File: config.mk
export PLATFORM = ihp-sg13g2
export DESIGN_NAME = imm_field_encoder
export DESIGN_NICKNAME = d
export VERILOG_FILES = /design/src/rtl/imm_field_encoder_pkg.sv /design/src/rtl/imm_field_encoder_range_check.sv /design/src/rtl/imm_field_encoder.sv
export SDC_FILE = /design/constraint.sdc
export NUM_CORES = 1
export LEC_CHECK = 0
export BUFFER_PORTS_ARGS = -buffer_cell sg13g2_buf_4
export CAP_MARGIN = 25
export CORE_MARGIN = 17
export CORE_UTILIZATION = 59
export DETAILED_ROUTE_END_ITERATION = 12
export PLACE_DENSITY = 0.95
export SYNTH_ARGS = -nofsm -noshare
export SYNTH_HDL_FRONTEND = slang
export SYNTH_HIERARCHICAL = 1
export SYNTH_SLANG_ARGS = --single-unit
File: constraint.sdc
create_clock -name clk -period 2 [get_ports clk]
set_input_delay 0 -clock clk [delete_from_list [all_inputs] [get_ports clk]]
set_output_delay 0 -clock clk [all_outputs]
set_load 0.005 [all_outputs]
File: src/rtl/imm_field_encoder_pkg.sv
// Shared constants and the field-packing helper for the immediate encoder
// and the branch-offset range checker.
package imm_field_encoder_pkg;

    typedef enum logic [1:0] {
        SEL_IMM8 = 2'd0,
        SEL_HI4  = 2'd1,
        SEL_LO4  = 2'd2,
        SEL_RSVD = 2'd3
    } sel_e;

    localparam int W_IMM8 = 8;
    localparam int W_NIB  = 4;

    localparam logic [7:0] LIM8_MAX = 8'h7F;
    localparam logic [7:0] LIM8_MIN = 8'h80;
    localparam logic [3:0] LIM4_MAX = 4'h7;
    localparam logic [3:0] LIM4_MIN = 4'h8;

    // Builds the immediate byte; the reserved select passes the base byte through.
    function automatic logic [7:0] pack_field(
        input logic [7:0] low,
        input sel_e       sel,
        input logic [7:0] base,
        input logic       sat_en,
        input logic       sat_hi,
        input logic       sat_lo
    );
        logic [7:0] f8;
        logic [3:0] f4;
        logic [7:0] result;
        f8 = low;
        f4 = low[3:0];
        if (sat_en && sat_hi) begin
            f8 = LIM8_MAX;
            f4 = LIM4_MAX;
        end else if (sat_en && sat_lo) begin
            f8 = LIM8_MIN;
            f4 = LIM4_MIN;
        end
        case (sel)
            SEL_IMM8: result = f8;
            SEL_HI4:  result = {f4, base[3:0]};
            SEL_LO4:  result = {base[7:4], f4};
            default:  result = base;
        endcase
        return result;
    endfunction

endpackage

File: src/rtl/imm_field_encoder_range_check.sv
// Combinational fit test of a 16-bit signed value against the selected field.
// The reserved select reports a fit so it never raises overflow.
module imm_range_check
    import imm_field_encoder_pkg::*;
(
    input  logic [15:0] value,
    input  sel_e        sel,
    output logic        fits,
    output logic        sat_hi,
    output logic        sat_lo
);

    logic fit8;
    logic fit4;

    // A value fits when every bit from the field's sign bit upward agrees.
    assign fit8 = (&value[15:W_IMM8-1]) | ~(|value[15:W_IMM8-1]);
    assign fit4 = (&value[15:W_NIB-1])  | ~(|value[15:W_NIB-1]);

    always_comb begin
        fits = 1'b1;
        case (sel)
            SEL_IMM8:         fits = fit8;
            SEL_HI4, SEL_LO4: fits = fit4;
            default:          fits = 1'b1;
        endcase
    end

    assign sat_hi = ~fits & ~value[15];
    assign sat_lo = ~fits &  value[15];

endmodule

File: src/rtl/imm_field_encoder.sv
// Two-stage valid/ready encoder packing a signed value into the 8-bit
// instruction immediate, with optional saturation and a sticky overflow count.
module imm_field_encoder
    import imm_field_encoder_pkg::*;
#(
    parameter logic        SAT   = 1'b1,
    parameter int unsigned CNT_W = 8
) (
    input  logic             clk,
    input  logic             rst,
    input  logic             in_valid,
    output logic             in_ready,
    input  logic [15:0]      in_value,
    input  logic [1:0]       in_sel,
    input  logic [7:0]       in_base,
    output logic             out_valid,
    input  logic             out_ready,
    output logic [7:0]       out_field,
    output logic             out_ovf,
    output logic             out_bad_sel,
    output logic [CNT_W-1:0] ovf_count,
    input  logic             clr_count
);

    logic        s1_valid;
    logic [15:0] s1_value;
    sel_e        s1_sel;
    logic [7:0]  s1_base;
    logic        s2_valid;

    logic        s1_adv;
    logic        s2_adv;
    logic        fits;
    logic        sat_hi;
    logic        sat_lo;
    logic [7:0]  field_nxt;
    logic        count_inc;

    // An empty S2 always advances, so bubbles collapse under back-pressure.
    assign s2_adv   = ~s2_valid | out_ready;
    assign s1_adv   = ~s1_valid | s2_adv;
    assign in_ready = s1_adv;
    assign out_valid = s2_valid;

    imm_range_check u_range (
        .value  (s1_value),
        .sel    (s1_sel),
        .fits   (fits),
        .sat_hi (sat_hi),
        .sat_lo (sat_lo)
    );

    assign field_nxt = pack_field(s1_value[7:0], s1_sel, s1_base, SAT, sat_hi, sat_lo);

    always_ff @(posedge clk) begin
        if (rst) begin
            s1_valid    <= 1'b0;
            s1_value    <= '0;
            s1_sel      <= SEL_IMM8;
            s1_base     <= '0;
            s2_valid    <= 1'b0;
            out_field   <= '0;
            out_ovf     <= 1'b0;
            out_bad_sel <= 1'b0;
        end else begin
            if (s1_adv) begin
                s1_valid <= in_valid;
                if (in_valid) begin
                    s1_value <= in_value;
                    s1_sel   <= sel_e'(in_sel);
                    s1_base  <= in_base;
                end
            end
            if (s2_adv) begin
                s2_valid <= s1_valid;
                if (s1_valid) begin
                    out_field   <= field_nxt;
                    out_ovf     <= ~fits;
                    out_bad_sel <= (s1_sel == SEL_RSVD);
                end
            end
        end
    end

    assign count_inc = s2_valid & out_ready & (out_ovf | out_bad_sel);

    // Clear takes priority over a coincident increment.
    always_ff @(posedge clk) begin
        if (rst || clr_count) begin
            ovf_count <= '0;
        end else if (count_inc && (ovf_count != {CNT_W{1'b1}})) begin
            ovf_count <= ovf_count + CNT_W'(1);
        end
    end

endmodule

; ---- Yosys cells after proc, flatten, opt, wreduce, memory -nomap -nowiden
; Cells that the tools add are included.
[word_totals]
output_inout_bits = 20
register_bits = 46
word_cells = 45
[op_classes]
eq_ne = 4
reduce_logical = 10
addsub = 1
bitwise_logic = 15
muxes = 6
[ops]
columns = cell, count
row1 = $pmux 8 s3, 1
row2 = $mux 8, 2
row3 = $reduce_and 13->1, 1
row4 = $reduce_or 13->1, 1
row5 = $reduce_and 9->1, 1
row6 = $reduce_or 9->1, 1
row7 = $add 8x1->8 const B, 1
row8 = $mux 4, 2
row9 = $ne 8x8->1 const B, 1
row10 = $not 1->1, 6
row11 = $or 1x1->1, 5
row12 = $and 1x1->1, 4
row13 = $eq 2x2->1 const B, 2
row14 = $reduce_and 2->1, 2
row15 = $eq 2x1->1 const B, 1
row16 = $logic_not 2->1, 1
row17 = $pmux 1 s2, 1
row18 = $reduce_or 2->1, 1
row19 = $logic_and 1x1->1, 1
row20 = $logic_or 1x1->1, 1

; ---- Logic depth before layout (Yosys ltp)
; Gate-level depths: netlist of run 1.
[depth]
ltp_word = 9
mapped_depth = 8

; ---- Modules after synthesis
; Netlist of run 1, hierarchy kept.
[modules_own_cells]
columns = module, n_inst, cells_per_inst, area_each_um2
row1 = imm_field_encoder, 1, 243, 4013.3
row2 = imm_range_check, 1, 20, 214.1

; ---- Worst setup path after synthesis of run 1
; Ideal clock, no wire load.
[synth_path]
path_kind = register to register
startpoint = reg s1_value[7]
endpoint = reg out_field[3]
setup_slack_ns = 0.764
setup_time_ns = 0.138
t_arrival_ns = 1.098
period_less_slack_ns = 1.236
path_stages_with_launch = 9
n_path_buf = 0
cell_sequence = dfrbpq_1 -> or4_1 -> nor4_2 -> nor2b_1 -> nor3_1 -> nor2_1 -> nand3_1 -> and2_1 -> a221oi_1
[synth_via]
word_cells_on_any_way = 17
[synth_lines]
columns = element, line
row1 = start: declaration, imm_field_encoder.sv:26  ; logic [15:0] s1_value;
row2 = start signal: assignment, imm_field_encoder.sv:69  ; s1_value <= in_value;
row3 = $reduce_or 13->1 / $reduce_or 9->1 (equally long branches), "imm_field_encoder_range_check.sv:18, imm_field_encoder_range_check.sv:17"
row4 = $not 1->1 (on tied branches), "imm_field_encoder_range_check.sv:18, imm_field_encoder_range_check.sv:17"
row5 = $or 1x1->1 (on tied branches), "imm_field_encoder_range_check.sv:18, imm_field_encoder_range_check.sv:17"
row6 = $pmux 1 s2 (*), imm_field_encoder_range_check.sv:22  ; case (sel)
row7 = $not 1->1 (*), imm_field_encoder_range_check.sv:29  ; assign sat_hi = ~fits & ~value[15];
row8 = $and 1x1->1 (*), imm_field_encoder_range_check.sv:29
row9 = via sat_hi, imm_field_encoder.sv:34  ; logic sat_hi;
row10 = $mux 4 / $mux 8 (equally long branches), imm_field_encoder_pkg.sv:34  ; if (sat_en && sat_hi) begin
row11 = $pmux 8 s3 (*), imm_field_encoder_pkg.sv:41  ; case (sel)
row12 = end signal: assignment, imm_field_encoder.sv:77  ; out_field <= field_nxt;
row13 = end: declaration, imm_field_encoder.sv:18  ; output logic [7:0] out_field,
; Mark *: on every way through the listed nets, which the timed path passes. The rest lies on a longest branch.
; A chain may end at the register's enable or synchronous reset.

; ---- Worst setup path in the final report of run 1
; Ends and elaborated chain as after synthesis.

==> flow_metrics.env, run 1 <==
export IMPL_placed_cells=363
export IMPL_post_drt_wl_per_cell_microns=21.5
export IMPL_tap_cells=0
export IMPL_power_leakage_nw=99.4
export IMPL_place_congestion=0.477
export IMPL_ys_seq_area_share_pct=53.3
export IMPL_required_ns=2.09
export IMPL_max_freq_mhz=664
export IMPL_place_area_sq_um=5260
export IMPL_grt_pass1_wl_microns=14200
export IMPL_n_antenna_cell=0
export IMPL_hold_ws_ns=0.0147
export IMPL_period_share_pct=75.4
export IMPL_clock_latency_ns=0.23
export IMPL_peakVddDrop_v=0.00461
export IMPL_route_metal4_wl_microns=505
export IMPL_cap_violations=0
export IMPL_slew_headroom_pct=89.8
export IMPL_setup_ws_ns=0.493
export IMPL_die_h_microns=119
export IMPL_io_buffers=50
export IMPL_postRouteAntennaNets=0
export IMPL_power_density_nw_per_um2=322
export IMPL_wl_metal2_microns=4840
export IMPL_dp_hpwl_microns=6390
export IMPL_end_kind="flop"
export IMPL_critPathKind="flop to flop"
export IMPL_cts_num_sinks=46
export IMPL_design_die_area_sq_um=14100
export IMPL_nets=433
export IMPL_cts_max_level=3
export IMPL_path_cells="or4_1, nor4_2, nor2b_1, nor3_1, nor2_1, nand3_1, and2_1, a221oi_1"
export IMPL_fp_coreArea_sq_um=6670
export IMPL_path_clk_slew_ns=0.05
export IMPL_finalSetupTns_ns=0
export IMPL_post_synth_cell_area_avg_sq_um=16.1
export IMPL_tightest_slew_ns=0.256
export IMPL_cp_max_fo=4
export IMPL_status="finished, final reports clean"
export IMPL_slowest_delay_ns=0.22
export IMPL_drv_slew=0
export IMPL_pre_cts_slack_ns=0.635
export IMPL_syn_to_final_growth_pct=38.5
export IMPL_grt_pass1_vias=2282
export IMPL_rsz0062_at_grt="no"
export IMPL_vias=2260
export IMPL_start_kind="flop"
export IMPL_setup_viol=0
export IMPL_finalPower_mw=1.89
export IMPL_cp_slowest_cell="dfrbpq_1"
export IMPL_synth_flop_cell="dfrbpq_1"
export IMPL_vias_per_cell=5.62
export IMPL_hp_class="input port to flop"
export IMPL_clock_path_buffers=2
export IMPL_hold_violations=0
export IMPL_die_w_microns=119
export IMPL_fp_row_count=21
export IMPL_cts_made_buffers=9
export IMPL_fin_cells=402
export IMPL_first_pass_iters=4
export IMPL_initial_core_util_pct=63.4
export IMPL_yosysUniqueCellTypes=30
export IMPL_design_area_sq_um=5860
export IMPL_fin_worst_skew_ns=0.00397
export IMPL_postRouteWirelength_microns=8650
export IMPL_syn_inst=263
export IMPL_synth_seq_cells=46
export IMPL_fin_crit_ns=1.51
export IMPL_synth_area_sq_um=4230
export IMPL_metal3WireLength_microns=3300
export IMPL_grt_max_degree=9
export IMPL_cp_arrival_ns=1.60
export IMPL_tritoncts="done"
export IMPL_cts_resized=0
export IMPL_io_pins=51
export IMPL_antenna_found_initial=0
export IMPL_final_core_util_pct=87.8
export IMPL_cts_root_buf="buf_4"
export IMPL_path_delay_family="simple AND/OR/NAND/NOR gates"
export IMPL_drc=0
export IMPL_gr_total_overflow=0
export IMPL_yosysWarnings=4
export IMPL_grt_usage_pct=9.05
export IMPL_final_layout_size_suffix_gt1_share_pct=15.4
export IMPL_drt_iter0_markers=128
export IMPL_cp_buffers_inverters=0
export IMPL_drv_fanout=0
-- cell type report --
class	count	area, sq um
Sequential cell	46	2250
Clock inverter	2	10.9
Timing Repair Buffer	95	1310
Tie cell	46	334
Multi-Input combinational cell	193	1760
Fill cell	220	811
Clock buffer	9	131
Inverter	11	59.9
-- worst register-to-register path: stages (launching register included) --
cell and delay, ns:
dfrbpq_1 0.22, or4_1 0.22, nor4_2 0.20, nor2b_1 0.16, nor3_1 0.09, nor2_1 0.16, nand3_1 0.12, and2_1 0.09
a221oi_1 0.11
-- report_power, final --
group	internal, mW	switching (mW)
clock	0.168	0.191
sequential	1.29	0.0223
combinational	0.115	0.0981
-- synthesized netlist by cell type, types with 5 or more instances --
cell type | count | share of area (%)
mux2_1 | 5 | 2.1
nand2b_1 | 9 | 1.9
o21ai_1 | 9 | 1.9
and2_1 | 7 | 1.5
nor2b_1 | 5 | 1.1
a21oi_1 | 39 | 8.4
nand2_1 | 68 | 12
nor3_1 | 9 | 1.9
nand3_1 | 5 | 1.1
a221oi_1 | 7 | 2.4
nor2_1 | 9 | 1.5
dfrbpq_1 | 46 | 53
inv_1 | 11 | 1.4
buf_1 | 5 | 0.86
-- layout by cell type (no fill, tap or decap), drive strengths merged --
master	instances
buf	76
nand2	69
dfrbpq	46
tiehi	46
a21oi	39
dlygate4sd3	28
inv	13
nor3	10
nor2	9
o21ai	9
nand2b	9
and2	7
a221oi	7
nand3	5
mux2	5
nor2b	5
nand4	3
or2	3
a22oi	3
nor4	3
nand3b	2
and4	2
and3	1
or4	1
or3	1
-- metal layers --
metal	track usage [%]	part of all wire (%)
Metal2	25.8	56
Metal3	11.8	38
Metal4	0.472	5.8
Metal5	0	0.10
-- final timing paths --
kind | startpoint | to | slack, ns | depth (start not counted)
worst min register to register | s1_base[0] | s1_base[0] | 0.30 | 2
worst min-delay path | clr_count | ovf_count[0] | 0.01 | 4
worst max-delay path | s1_value[7] | out_field[3] | 0.49 | 8
worst max register to register | s1_value[7] | out_field[3] | 0.49 | 8
-- sequential cells by signal, summed over array words and instances, names as in the netlist --
name,flops
s1_valid,1
out_ovf,1
out_field,8
s1_value,16
s1_sel,2
ovf_count,8
out_bad_sel,1
out_valid,1
s1_base,8
-- cells by family (layout without fill, tap and decap cells) --
logic type / Yosys count / after routing / share of synthesized area [%]
mux: 5 / 5 / 2.15
other cells: 1 / 46 / 0.172
simple gates: 130 / 130 / 26.1
flops: 46 / 46 / 53.3
compound gates: 58 / 58 / 13.5
buf+inv: 23 / 117 / 4.85
-- timing repair --
item / in CTS / in global routing
setup buffers: 0 / 0
hold buffers: 28 / 0
endpoints found under the hold margin: 29 / 0
Power figures use the tool's default switching activity.
==> inputs of run 2 (changes only) <==
--- a/config.mk
+++ b/config.mk
@@ -8,9 +8,9 @@
 export BUFFER_PORTS_ARGS = -buffer_cell sg13g2_buf_4
 export CAP_MARGIN = 25
 export CORE_MARGIN = 17
-export CORE_UTILIZATION = 59
+export CORE_UTILIZATION = 50
 export DETAILED_ROUTE_END_ITERATION = 12
-export PLACE_DENSITY = 0.95
+export PLACE_DENSITY = 0.86
 export SYNTH_ARGS = -nofsm -noshare
 export SYNTH_HDL_FRONTEND = slang
 export SYNTH_HIERARCHICAL = 1
==> constraint.sdc (replaced) <==
create_clock -name clk -period 1.3 [get_ports clk]
set_input_delay 0 -clock clk [delete_from_list [all_inputs] [get_ports clk]]
set_output_delay 0 -clock clk [all_outputs]
set_load 0.005 [all_outputs]
==> flow_metrics.env, run 2 (synthesis results as in run 1) <==
export IMPL_io_pins=51
export IMPL_grt_busiest_layer="Metal2"
export IMPL_worstHoldPathCells=3
export IMPL_initial_core_util_pct=53.3
export IMPL_r2r_cells=8
export IMPL_largest_register_ffs=16
export IMPL_drt_iter0_markers=80
export IMPL_nets=441
export IMPL_min_from="out_ready"
export IMPL_cap_violations=0
export IMPL_final_core_util_pct=75.2
export IMPL_start_kind="flop"
export IMPL_slew_headroom_pct=88.8
export IMPL_required_ns=1.39
export IMPL_gr_total_overflow=0
export IMPL_largest_register="s1_value"
export IMPL_rr_endpoint="out_field[3]"
export IMPL_status="finished, final reports clean"
export IMPL_final_cell_mix="nand2_1, buf_4, tiehi"
export IMPL_period_share_pct=97.5
export IMPL_die_w_microns=126
export IMPL_drv_fanout=0
export IMPL_drc=0
export IMPL_post_drt_wl_per_cell_microns=20.7
export IMPL_vias_per_cell=5.36
export IMPL_design_area_sq_um=5970
export IMPL_tightest_slew_ns=0.280
export IMPL_die_h_microns=126
export IMPL_power_leakage_nw=165
export IMPL_critPathKind="flop to flop"
export IMPL_cp_arrival_ns=1.35
export IMPL_fp_coreArea_sq_um=7930
export IMPL_grt_max_degree=9
export IMPL_power_density_nw_per_um2=490
export IMPL_grt_pass1_wl_microns=13500
export IMPL_finalPower_mw=2.92
export IMPL_end_kind="flop"
export IMPL_max_freq_mhz=789
export IMPL_grt_pass1_vias=2188
export IMPL_r2r_start="s1_value[15]"
export IMPL_cts_made_buffers=9
export IMPL_final_layout_size_suffix_gt1_share_pct=17.1
export IMPL_first_pass_iters=4
export IMPL_power_switching_mw=0.486
export IMPL_clock_latency_ns=0.23
export IMPL_place_area_sq_um=5300
export IMPL_grt_usage_pct=7.57
export IMPL_syn_to_final_growth_pct=41.1
export IMPL_n_antenna_cell=0
export IMPL_antenna_found_initial=0
export IMPL_cts_max_level=3
export IMPL_vias=2198
export IMPL_r2r_setup_slack_ns=0.03
export IMPL_peakVddDrop_v=0.00762
export IMPL_grtUsagemetal2_pct=21.2
export IMPL_fp_row_count=23
export IMPL_tritoncts="done"
export IMPL_p_int_mw=2.44
export IMPL_dp_hpwl_microns=6100
export IMPL_p_clk_share_pct=19.2
export IMPL_setup_viol=0
export IMPL_hold_ws_ns=0.0349
export IMPL_rsz0062_at_grt="yes"
export IMPL_hp_class="input port to flop"
export IMPL_drv_slew=0
export IMPL_fin_crit_ns=1.27
export IMPL_design_die_area_sq_um=15900
export IMPL_path_clk_slew_ns=0.05
export IMPL_cts_num_sinks=46
export IMPL_sw_frac_of_total_pct=16.6
export IMPL_cp_max_fo=5
export IMPL_tap_cells=0
export IMPL_final_common_cell="nand2_1"
export IMPL_p_comb_share_pct=11.6
export IMPL_grtUsagemetal4_pct=0
export IMPL_metal3_usage_pct=10.4
export IMPL_postRouteWirelength_microns=8490
export IMPL_cts_root_buf="buf_4"
export IMPL_io_buffers=50
export IMPL_whs_endpoint="out_valid"
export IMPL_place_congestion=0.493
export IMPL_seqPwrFrac_pct=69.2
export IMPL_postRouteAntennaNets=0
export IMPL_hold_violations=0
export IMPL_clock_path_buffers=2
export IMPL_fin_worst_skew_ns=0.00856
## run 2: cell count changes in the layout (fill, tap and decap cells not counted), sizes merged
cell         change
dlygate4sd3      +2
buf              +6
## run 2: worst max-delay path, stage by stage, from the launching register on
cell and delay [ns]:
dfrbpq_2 0.22, or3_1 0.17, nor4_2 0.15, nor2b_2 0.15, nor3_2 0.06, nor2_2 0.08, nand3_1 0.10, and2_1 0.09
a221oi_1 0.10
## run 2: worst max path at each step
| stage | cells after the start | start | endpoint |
|---|---|---|---|
| 5_1_grt | 8 | s1_value[3] | out_field[3] |
| 2_1_floorplan | 8 | s1_value[7] | out_field[3] |
| 3_3_place_gp | 8 | s1_value[7] | out_field[3] |
| 4_1_cts | 8 | s1_value[7] | out_field[0] |
| 6_report | 8 | s1_value[15] | out_field[3] |
| 3_5_place_dp | 8 | s1_value[7] | out_field[3] |
## run 2: area by class of cell
cell class                 instances  area (sq um)
clock inverter                     2          10.9
tie                               46           334
timing repair buffer             103          1380
multi-input combinational        193          1790
sequential                        46          2260
clock buffer                       9           131
inverter                          11          59.9
fill                             357          1960
## run 2: what timing repair did
item	in CTS	in global routing
setup buffers	0	0
endpoints found under the setup margin	0	8
hold buffers	30	0
hold endpoints to repair	30	0
gates resized for setup	0	8
## run 2: routing by layer
metal | wire length, microns | part of all wire, %
Metal2 | 4810 | 57
Metal4 | 409 | 4.8
Metal5 | 37 | 0.44
Metal3 | 3240 | 38
## run 2: stage by stage
stage | setup WS (ns) | setup TNS, ns | instances
after detailed placement | 0.0552 | 0 | 369
after floorplan | 0.0635 | 0 | 308
after global placement | 0.0889 | 0 | 369
final | 0.0330 | 0 | 410
after global routing | -0.117 | -0.436 | 410
after CTS | 0.0312 | 0 | 410
## run 2: power by group through the flow
stage / sequential [mW] / combinational (mW) / clock [mW]
2_1_floorplan: 2.04 / 0.156 / 0
3_3_place_gp: 2.04 / 0.262 / 0
3_5_place_dp: 2.04 / 0.267 / 0
4_1_cts: 2.02 / 0.325 / 0.575
5_1_grt: 2.02 / 0.375 / 0.621
6_report: 2.02 / 0.338 / 0.562
